### src/rtl/mod_148_9_dplca_aging_if.sv
// The DPLCA aging engine bus interface is declared in
// rtl/mod_148_9_dplca_aging_param_if.sv (mod_148_9_dplca_aging_param_if).

### src/rtl/mod_148_9_dplca_aging_param_if.sv
// Bundles the configuration, TXOP-end event, claim read port and status
// outputs of the DPLCA claim-table aging engine.
//   master : drives aging enable, TXOP-end event (claim/id), aging thresholds, rd_id;
//            observes rd_claim and the status outputs
//   slave  : the aging engine
interface mod_148_9_dplca_aging_param_if #(
    parameter int ID_W  = 8,
    parameter int CNT_W = 16
);
    logic             dplca_aging;
    logic             dplca_txop_end;
    logic [1:0]       dplca_txop_claim;
    logic [ID_W-1:0]  dplca_txop_id;
    logic [CNT_W-1:0] hard_aging_cycles;
    logic [CNT_W-1:0] soft_aging_cycles;
    logic [ID_W-1:0]  rd_id;
    logic [1:0]       rd_claim;
    logic [2:0]       mod_state;
    logic [CNT_W-1:0] long_cnt;
    logic [CNT_W-1:0] short_cnt;
    logic             dplca_new_age;
    logic             dplca_txop_table_upd;

    modport master (
        output dplca_aging, dplca_txop_end, dplca_txop_claim, dplca_txop_id,
               hard_aging_cycles, soft_aging_cycles, rd_id,
        input  rd_claim, mod_state, long_cnt, short_cnt, dplca_new_age,
               dplca_txop_table_upd
    );

    modport slave (
        input  dplca_aging, dplca_txop_end, dplca_txop_claim, dplca_txop_id,
               hard_aging_cycles, soft_aging_cycles, rd_id,
        output rd_claim, mod_state, long_cnt, short_cnt, dplca_new_age,
               dplca_txop_table_upd
    );
endinterface

### src/rtl/mod_148_9_dplca_aging_param.sv
// DPLCA TXOP claim-table aging engine.
// Keeps the live claim table and a shadow "new" table. Each TXOP end records
// the HARD/SOFT claim of that TXOP id. On id-0 TXOPs (one per PLCA cycle) the
// hard-age counter swaps the shadow table in, and the soft-age counter purges
// SOFT claims from the live table.
// Ports: clk, reset (async, active-high), bus (slave modport: enable, TXOP
// event, thresholds, claim read port, state/counter/event status).
//
// state         | meaning
// DISABLED      | aging off, tables held at NONE
// WAIT_TXOP_END | idle, waiting for a TXOP to end
// TXOP_END      | apply hard/soft aging (id 0 only)
// UPDATE_HARD   | record HARD claim in both tables
// UPDATE_SOFT   | record SOFT claim in both tables unless already HARD
// NOTIFY        | table update flagged; wait for txop_end to drop
module mod_148_9_dplca_aging_param #(
    parameter int N_TXOP = 256,
    parameter int ID_W   = 8,
    parameter int CNT_W  = 16
) (
    input  logic                            clk,
    input  logic                            reset,
    mod_148_9_dplca_aging_param_if.slave    bus
);
    localparam logic [1:0] CLAIM_SOFT = 2'b00;
    localparam logic [1:0] CLAIM_HARD = 2'b01;
    localparam logic [1:0] CLAIM_NONE = 2'b10;

    typedef enum logic [2:0] {
        DISABLED      = 3'd0,
        WAIT_TXOP_END = 3'd1,
        TXOP_END      = 3'd2,
        UPDATE_HARD   = 3'd3,
        UPDATE_SOFT   = 3'd4,
        NOTIFY        = 3'd5
    } state_t;

    state_t           state_q, state_d;
    logic [1:0]       tbl_q [N_TXOP];
    logic [1:0]       tbl_d [N_TXOP];
    logic [1:0]       new_q [N_TXOP];
    logic [1:0]       new_d [N_TXOP];
    logic [1:0]       claim_q, claim_d;
    logic [ID_W-1:0]  id_q, id_d;
    logic [CNT_W-1:0] long_q, long_d;
    logic [CNT_W-1:0] short_q, short_d;
    logic             new_age_q, new_age_d;
    logic             upd_q, upd_d;
    logic             id_ok;

    assign id_ok = int'(id_q) < N_TXOP;

    always_comb begin
        state_d   = state_q;
        tbl_d     = tbl_q;
        new_d     = new_q;
        claim_d   = claim_q;
        id_d      = id_q;
        long_d    = long_q;
        short_d   = short_q;
        new_age_d = new_age_q;
        upd_d     = upd_q;
        if (!bus.dplca_aging) begin
            state_d = DISABLED;
            for (int i = 0; i < N_TXOP; i++) begin
                tbl_d[i] = CLAIM_NONE;
                new_d[i] = CLAIM_NONE;
            end
            long_d    = '0;
            short_d   = '0;
            new_age_d = 1'b0;
            upd_d     = 1'b0;
        end else begin
            case (state_q)
                DISABLED: state_d = WAIT_TXOP_END;
                WAIT_TXOP_END: begin
                    new_age_d = 1'b0;
                    upd_d     = 1'b0;
                    if (bus.dplca_txop_end) begin
                        claim_d = bus.dplca_txop_claim;
                        id_d    = bus.dplca_txop_id;
                        state_d = TXOP_END;
                    end
                end
                TXOP_END: begin
                    if (id_q == '0) begin
                        if (long_q == bus.hard_aging_cycles) begin
                            tbl_d = new_q;
                            for (int i = 0; i < N_TXOP; i++) new_d[i] = CLAIM_NONE;
                            long_d    = '0;
                            new_age_d = 1'b1;
                        end else begin
                            long_d = long_q + CNT_W'(1);
                        end
                        // purge works on the post-swap table so a SOFT entry
                        // promoted from the shadow table is also removed
                        if (short_q == bus.soft_aging_cycles) begin
                            for (int i = 0; i < N_TXOP; i++)
                                if (tbl_d[i] == CLAIM_SOFT) tbl_d[i] = CLAIM_NONE;
                            short_d   = '0;
                            new_age_d = 1'b1;
                        end else begin
                            short_d = short_q + CNT_W'(1);
                        end
                    end
                    if (claim_q == CLAIM_HARD) begin
                        state_d = UPDATE_HARD;
                    end else if (claim_q == CLAIM_SOFT) begin
                        state_d = UPDATE_SOFT;
                    end else begin
                        state_d = NOTIFY;
                        upd_d   = 1'b1;
                    end
                end
                UPDATE_HARD: begin
                    if (id_ok) begin
                        tbl_d[id_q] = CLAIM_HARD;
                        new_d[id_q] = CLAIM_HARD;
                    end
                    state_d = NOTIFY;
                    upd_d   = 1'b1;
                end
                UPDATE_SOFT: begin
                    if (id_ok) begin
                        if (tbl_q[id_q] != CLAIM_HARD) tbl_d[id_q] = CLAIM_SOFT;
                        if (new_q[id_q] != CLAIM_HARD) new_d[id_q] = CLAIM_SOFT;
                    end
                    state_d = NOTIFY;
                    upd_d   = 1'b1;
                end
                NOTIFY: begin
                    if (!bus.dplca_txop_end) begin
                        state_d   = WAIT_TXOP_END;
                        new_age_d = 1'b0;
                        upd_d     = 1'b0;
                    end
                end
                default: state_d = DISABLED;
            endcase
        end
    end

    always_ff @(posedge clk or posedge reset) begin
        if (reset) begin
            state_q   <= DISABLED;
            for (int i = 0; i < N_TXOP; i++) begin
                tbl_q[i] <= CLAIM_NONE;
                new_q[i] <= CLAIM_NONE;
            end
            claim_q   <= CLAIM_NONE;
            id_q      <= '0;
            long_q    <= '0;
            short_q   <= '0;
            new_age_q <= 1'b0;
            upd_q     <= 1'b0;
        end else begin
            state_q   <= state_d;
            tbl_q     <= tbl_d;
            new_q     <= new_d;
            claim_q   <= claim_d;
            id_q      <= id_d;
            long_q    <= long_d;
            short_q   <= short_d;
            new_age_q <= new_age_d;
            upd_q     <= upd_d;
        end
    end

    assign bus.rd_claim             = (int'(bus.rd_id) < N_TXOP) ? tbl_q[bus.rd_id] : CLAIM_NONE;
    assign bus.mod_state            = state_q;
    assign bus.long_cnt             = long_q;
    assign bus.short_cnt            = short_q;
    assign bus.dplca_new_age        = new_age_q;
    assign bus.dplca_txop_table_upd = upd_q;
endmodule

### src/flat_wrapper.sv
// flat-port wrapper written by rule: the top's interface ports become plain ports
module mod_148_9_dplca_aging_param_flat 
#(
    parameter int N_TXOP = 256,
    parameter int ID_W   = 8,
    parameter int CNT_W  = 16
)
  (clk, reset, bus_dplca_aging, bus_dplca_txop_end, bus_dplca_txop_claim, bus_dplca_txop_id, bus_hard_aging_cycles, bus_soft_aging_cycles, bus_rd_id, bus_rd_claim, bus_mod_state, bus_long_cnt, bus_short_cnt, bus_dplca_new_age, bus_dplca_txop_table_upd);
  mod_148_9_dplca_aging_param_if #(.ID_W(ID_W), .CNT_W(CNT_W)) bus_i ();
  input  logic clk;
  input  logic reset;
  input wire logic [$bits(bus_i.dplca_aging)-1:0] bus_dplca_aging;
  input wire logic [$bits(bus_i.dplca_txop_end)-1:0] bus_dplca_txop_end;
  input wire logic [$bits(bus_i.dplca_txop_claim)-1:0] bus_dplca_txop_claim;
  input wire logic [$bits(bus_i.dplca_txop_id)-1:0] bus_dplca_txop_id;
  input wire logic [$bits(bus_i.hard_aging_cycles)-1:0] bus_hard_aging_cycles;
  input wire logic [$bits(bus_i.soft_aging_cycles)-1:0] bus_soft_aging_cycles;
  input wire logic [$bits(bus_i.rd_id)-1:0] bus_rd_id;
  output wire logic [$bits(bus_i.rd_claim)-1:0] bus_rd_claim;
  output wire logic [$bits(bus_i.mod_state)-1:0] bus_mod_state;
  output wire logic [$bits(bus_i.long_cnt)-1:0] bus_long_cnt;
  output wire logic [$bits(bus_i.short_cnt)-1:0] bus_short_cnt;
  output wire logic [$bits(bus_i.dplca_new_age)-1:0] bus_dplca_new_age;
  output wire logic [$bits(bus_i.dplca_txop_table_upd)-1:0] bus_dplca_txop_table_upd;
  assign bus_i.dplca_aging = bus_dplca_aging;
  assign bus_i.dplca_txop_end = bus_dplca_txop_end;
  assign bus_i.dplca_txop_claim = bus_dplca_txop_claim;
  assign bus_i.dplca_txop_id = bus_dplca_txop_id;
  assign bus_i.hard_aging_cycles = bus_hard_aging_cycles;
  assign bus_i.soft_aging_cycles = bus_soft_aging_cycles;
  assign bus_i.rd_id = bus_rd_id;
  assign bus_rd_claim = bus_i.rd_claim;
  assign bus_mod_state = bus_i.mod_state;
  assign bus_long_cnt = bus_i.long_cnt;
  assign bus_short_cnt = bus_i.short_cnt;
  assign bus_dplca_new_age = bus_i.dplca_new_age;
  assign bus_dplca_txop_table_upd = bus_i.dplca_txop_table_upd;
  mod_148_9_dplca_aging_param #(.N_TXOP(N_TXOP), .ID_W(ID_W), .CNT_W(CNT_W)) u_core (.clk(clk), .reset(reset), .bus(bus_i));
endmodule
### config.mk
export PLATFORM = asap7
export DESIGN_NAME = mod_148_9_dplca_aging_param_flat
export DESIGN_NICKNAME = d
export VERILOG_FILES = /design/src/rtl/mod_148_9_dplca_aging_if.sv /design/src/rtl/mod_148_9_dplca_aging_param_if.sv /design/src/rtl/mod_148_9_dplca_aging_param.sv /design/src/flat_wrapper.sv
export SDC_FILE = /design/constraint.sdc
export NUM_CORES = 2
export LEC_CHECK = 0
export ABC_CLOCK_PERIOD_IN_PS = 8530
export BUFFER_PORTS_ARGS = -buffer_cell BUFx2_ASAP7_75t_R
export CORE_MARGIN = 1.5
export CORE_UTILIZATION = 55
export CORNER = TC
export DETAILED_ROUTE_END_ITERATION = 8
export HOLD_SLACK_MARGIN = 3.0
export PLACE_DENSITY = 0.73
export SYNTH_ARGS = -nofsm -noshare
export SYNTH_HDL_FRONTEND = slang
export SYNTH_SLANG_ARGS = --single-unit
### constraint.sdc
# times in ps, capacitances in fF
create_clock -name clk -period 8530 [get_ports clk]
set_clock_uncertainty 20 [all_clocks]
set_input_delay 1706 -clock clk [delete_from_list [all_inputs] [get_ports clk]]
set_output_delay 1706 -clock clk [all_outputs]
set_load 10 [all_outputs]
Word-level counts from Yosys, hierarchy flattened
Index checks and enable logic that the tools add are counted.
{"block": "classes", "n_mux": 305, "n_lt_le_gt_ge": 3, "add_sub_neg": 2, "eq_ne": 24, "bitwise_logic": 10, "n_reduce_logical": 268}
{"cell": "$mux 512", "n": 12}
{"cell": "$pmux 512 s3", "n": 2}
{"cell": "$and 512x512->512", "n": 2}
{"cell": "$mux 2", "n": 263}
{"cell": "$logic_not 2->1", "n": 257}
{"cell": "$and 256x256->256", "n": 2}
{"cell": "$not 512->512", "n": 1}
{"cell": "$or 256x256->256", "n": 2}
{"cell": "$not 256->256", "n": 1}
{"cell": "$mux 16", "n": 8}
{"cell": "$bmux 2 s8", "n": 3}
{"cell": "$add 16x1->16 const B", "n": 2}
{"cell": "$eq 16x16->1", "n": 2}
{"cell": "$ge 9x9->1 const B", "n": 2}
{"cell": "$not 8->9", "n": 2}
{"cell": "$demux 2 s8", "n": 1}
{"cell": "$pmux 3 s5", "n": 1}
{"cell": "$mux 3", "n": 4}
{"cell": "$ne 3x2->1 const B", "n": 4}
{"cell": "$ne 3x3->1 const B", "n": 4}
{"cell": "$reduce_and 4->1", "n": 3}
{"cell": "$lt 9x1->1 const B", "n": 1}
{"cell": "$mux 1", "n": 9}
{"cell": "$logic_not 8->1", "n": 1}
{"cell": "other kinds (15)", "n": 23}
{"block": "totals", "reg_bits": 1071, "in_bits": 54, "out_inout_bits": 39, "elab_cells": 1131}

Logic depth before layout (Yosys ltp)
{"block": "logic_depth", "word_depth": 11, "mapped_depth": 15, "depth_no_buf": 9}

Worst setup path before layout
Ideal clock, no wire load.
{"block": "synth_timing", "path_kind": "input -> output", "startpoint": "input port bus_rd_id[0]", "endpoint": "output port bus_rd_claim[0]", "setup_slack_ps": 4749.6, "stages": 12, "t_arrival_ps": 2054.4, "cell_sequence": "BUFx2 > BUFx2 > BUFx2 > INVx1 > NAND2x1 > OA211x2 > AO21x1 > AO21x1 > OA211x2 > AO21x1 > OA211x2 > OA31x2"}
{"block": "synth_between", "elab_chain_cells": 4}
{"element": "from (decl)", "line": "flat_wrapper.sv:18", "rtl": "input wire logic [$bits(bus_i.rd_id)-1:0] bus_rd_id;"}
{"element": "$not 8->9 (implied by the code)", "line": "mod_148_9_dplca_aging_param.sv:169", "rtl": "assign bus.rd_claim = (int'(bus.rd_id) < N_TXOP) ? tbl_q[bus.rd_id] : CLAIM_NONE;"}
{"element": "$bmux 2 s8", "line": "mod_148_9_dplca_aging_param.sv:169"}
{"element": "$mux 2 (implied by the code) (2 in a row)", "line": "mod_148_9_dplca_aging_param.sv:169"}
{"element": "to (decl)", "line": "flat_wrapper.sv:19", "rtl": "output wire logic [$bits(bus_i.rd_claim)-1:0] bus_rd_claim;"}
Every way passes these cells. The select of a mux whose other input is x is not followed.

Final worst setup path
{"block": "layout_timing", "startpoint": "input port bus_rd_id[0]", "endpoint": "output port bus_rd_claim[1]"}
The elaborated chain is that of the path after synthesis.

==> flow_metrics.tcl <==
set metrics [dict create \
    cts_htree_levels 3 \
    post-route-util_pct 57.3 \
    gp_congestion 0.634 \
    rows 178 \
    async_flop_share_pct 100 \
    cts_sinks 1071 \
    syn_to_final_growth_pct 3.36 \
    vias 115452 \
    hpwl_um 26400 \
    grt_pass1_wl_um 63000 \
    setup_violations 0 \
    routed_wirelength_um 45000 \
    finalNetCount 10939 \
    peakVddDrop_mv 0.666 \
    antenna-diode-count 0 \
    fillers 12333 \
    grt_pass1_vias 97101 \
    netlist_instances 10543 \
    slew_headroom_pct -23.4 \
    die-area_um2 2640 \
    critPathKind "in -> out" \
    dp.cells 11257 \
    holdBufCountCts 0 \
    violations "max-slew violations" \
    cts_root_buf "BUFx16f" \
    fmax_ghz 0.243 \
    drt_first_iter_violations 4872 \
    cts_buffers 67 \
    slew_viol_final 179 \
    syn-cell-area_um2 1290 \
    post_drt_wl_per_cell_um 3.96 \
    io_pins 93 \
    fin_setup_tns_ps 0 \
    leakage_nw 1120 \
    cts_setup_buffers 0 \
    hold_path.class "reg -> reg" \
    finalCriticalPeriod_ps 4108 \
    syn_area_per_cell_um2 0.122 \
    start_util_pct 55.4 \
    synth_flop_cell "DFFASRHQNx1" \
    dr.pass1.iters 6 \
    die_w_um 51.4 \
    ys.warnings.count 1 \
    crit_arrival_ps 2382 \
    fin_cells 11383 \
    cts_tree "done" \
    post_cts_resized 0 \
    required_ps 6804 \
    grt_use_total_pct 19.3 \
    insertion_delay_ps 106 \
    grt_max_degree 192 \
    die_y_um 51.4 \
    outcome "complete, but fails checks" \
    post-route-period-util_pct 48.2 \
    cap_violations 0 \
    rsz0062_at_grt "false" \
    ys_types 42 \
    synth_seq_cells 1071 \
    cts_buffer_depth 3 \
    port_buffers 92 \
    layout-drive-gt1-share_pct 22.4 \
    synth_seq_area_share_pct 31.6 \
    routed_via_density 10.1 \
    ant_nets 0 \
    overflow 0 \
    cp-start-kind "input port" \
    endpoint_kind "primary output" \
    power_density_nw_per_um2 415 \
    whs_ps 46.9 \
    clkTransAtPathRegs_ps 17 \
    critPathMaxFanout 151 \
    hold_viol 0 \
    drc_errors 0 \
    core_area_um2 2320 \
    worstMarginPinSlew_ps 395 \
]
-- per-layer routing --
metal,global-route usage (%),vias to the layer above,wire (µm)
M2,41.9,61905,11900
M4,9.12,1759,9680
M3,38.4,14716,21000
M6,0.0828,10,109
M7,0.0436,-,20
M1,-,36961,-
M5,5.68,101,2320
-- Yosys cell counts, drive strengths merged (40+ instances only) --
library cell | instances | area share [%]
NAND2 | 1300 | 8.8
BUF | 1073 | 6.4
DFFASRHQN | 1071 | 32
OR3 | 1051 | 7.1
AO21 | 1010 | 6.9
OA211 | 996 | 9.0
INV | 858 | 2.9
OAI21 | 791 | 7.2
AO221 | 510 | 5.8
NOR2 | 494 | 3.4
AND2 | 489 | 3.3
OA21 | 381 | 3.0
AND3 | 201 | 1.4
OA33 | 72 | 0.82
OR4 | 40 | 0.32
XNOR2 | 40 | 0.50
-- worst max-delay path, cell delays in order --
cell and delay [ps]:
BUFx8 62, BUFx6f 84, BUFx6f 66, NAND2x1 20
OA211x2 46, OA21x2 26, OR3x1 28, OA211x2 40
OR3x1 37, AND3x1 20, OR3x1 29, OA21x2 24
BUFx2 39
-- report_power, final --
| part | internal (mW) | total [mW] | switching [mW] | leakage (nW) |
|---|---|---|---|---|
| clock network | 0.0924 | 0.152 | 0.0600 | 57.9 |
| registers | 0.126 | 0.141 | 0.0148 | 186 |
| logic | 0.0922 | 0.258 | 0.165 | 875 |
-- cells by family (layout without fill, tap and decap cells) --
family | count (synthesis) | after routing | share of synthesized area, %
AOI/OAI and AO/OA | 3863 | 3863 | 33.8
buffers and inverters | 1931 | 1255 | 9.31
and+or+nand+nor | 3637 | 3637 | 24.8
DFF | 1071 | 1071 | 31.6
other | 1 | 1071 | 0.00340
xor gates and xnor gates | 40 | 40 | 0.500
-- flip-flops by register name, indices dropped and copies added (netlist names) --
signal / cells
u_core.bus.dplca_new_age: 1
u_core.claim_q: 2
u_core.bus.dplca_txop_table_upd: 1
u_core.tbl_q: 512
u_core.id_q: 8
u_core.bus.short_cnt: 16
u_core.new_q: 512
u_core.bus.long_cnt: 16
u_core.bus.mod_state: 3
-- cell usage in the layout (no fill, tap or decap), types with 68 or more instances in the layout --
master / count
BUFx2: 101
DFFASRHQNx1: 1071
OAI21x1: 791
OA33x2: 72
OA21x2: 381
INVx1: 850
AND2x2: 489
BUFx3: 129
AO221x1: 510
NAND2x1: 1300
NOR2x1: 493
OR3x1: 1051
BUFx24: 68
OA211x2: 996
AND3x1: 201
AO21x1: 1009
TIEHIx1: 1071
-- metrics by stage --
step / setup slack (ps) / instance area [µm²] / power [mW]
6_report: 4422 / 1330 / 0.551
5_1_grt: 4451 / 1330 / 0.557
4_1_cts: 4495 / 1330 / 0.538
3_3_place_gp: 4502 / 1290 / 0.388
3_5_place_dp: 4498 / 1290 / 0.389
2_1_floorplan: 1866 / 1330 / 0.354
-- final cells by class --
type                       count  area [µm²]  share of cell area, %
clock buffer                 105        35.2                   2.65
tap                          446        13.0                  0.978
multi-input combinational   7540         761                   57.2
clock inverter                16        1.41                  0.106
inverter                     858        37.8                   2.84
sequential                  1071         406                   30.5
tie                         1071        46.8                   3.52
timing repair buffer         276        28.8                   2.17
-- path summary, 6_finish.rpt --
path / slack (ps) / cells after the start / start / to
hold / removal: 47 / 2 / u_core.new_q[99] / u_core.new_q[99]
setup reg to reg: 7055 / 17 / u_core.id_q[1] / u_core.tbl_q[313]
hold reg to reg: 47 / 2 / u_core.new_q[99] / u_core.new_q[99]
max in group asynchronous: 6305 / 6 / reset / u_core.new_q[485]
setup / recovery: 4422 / 13 / bus_rd_id[0] / bus_rd_claim[1]
min in group asynchronous: 1611 / 2 / reset / u_core.new_q[236]
No activity file was read; power rests on OpenSTA's default activity.
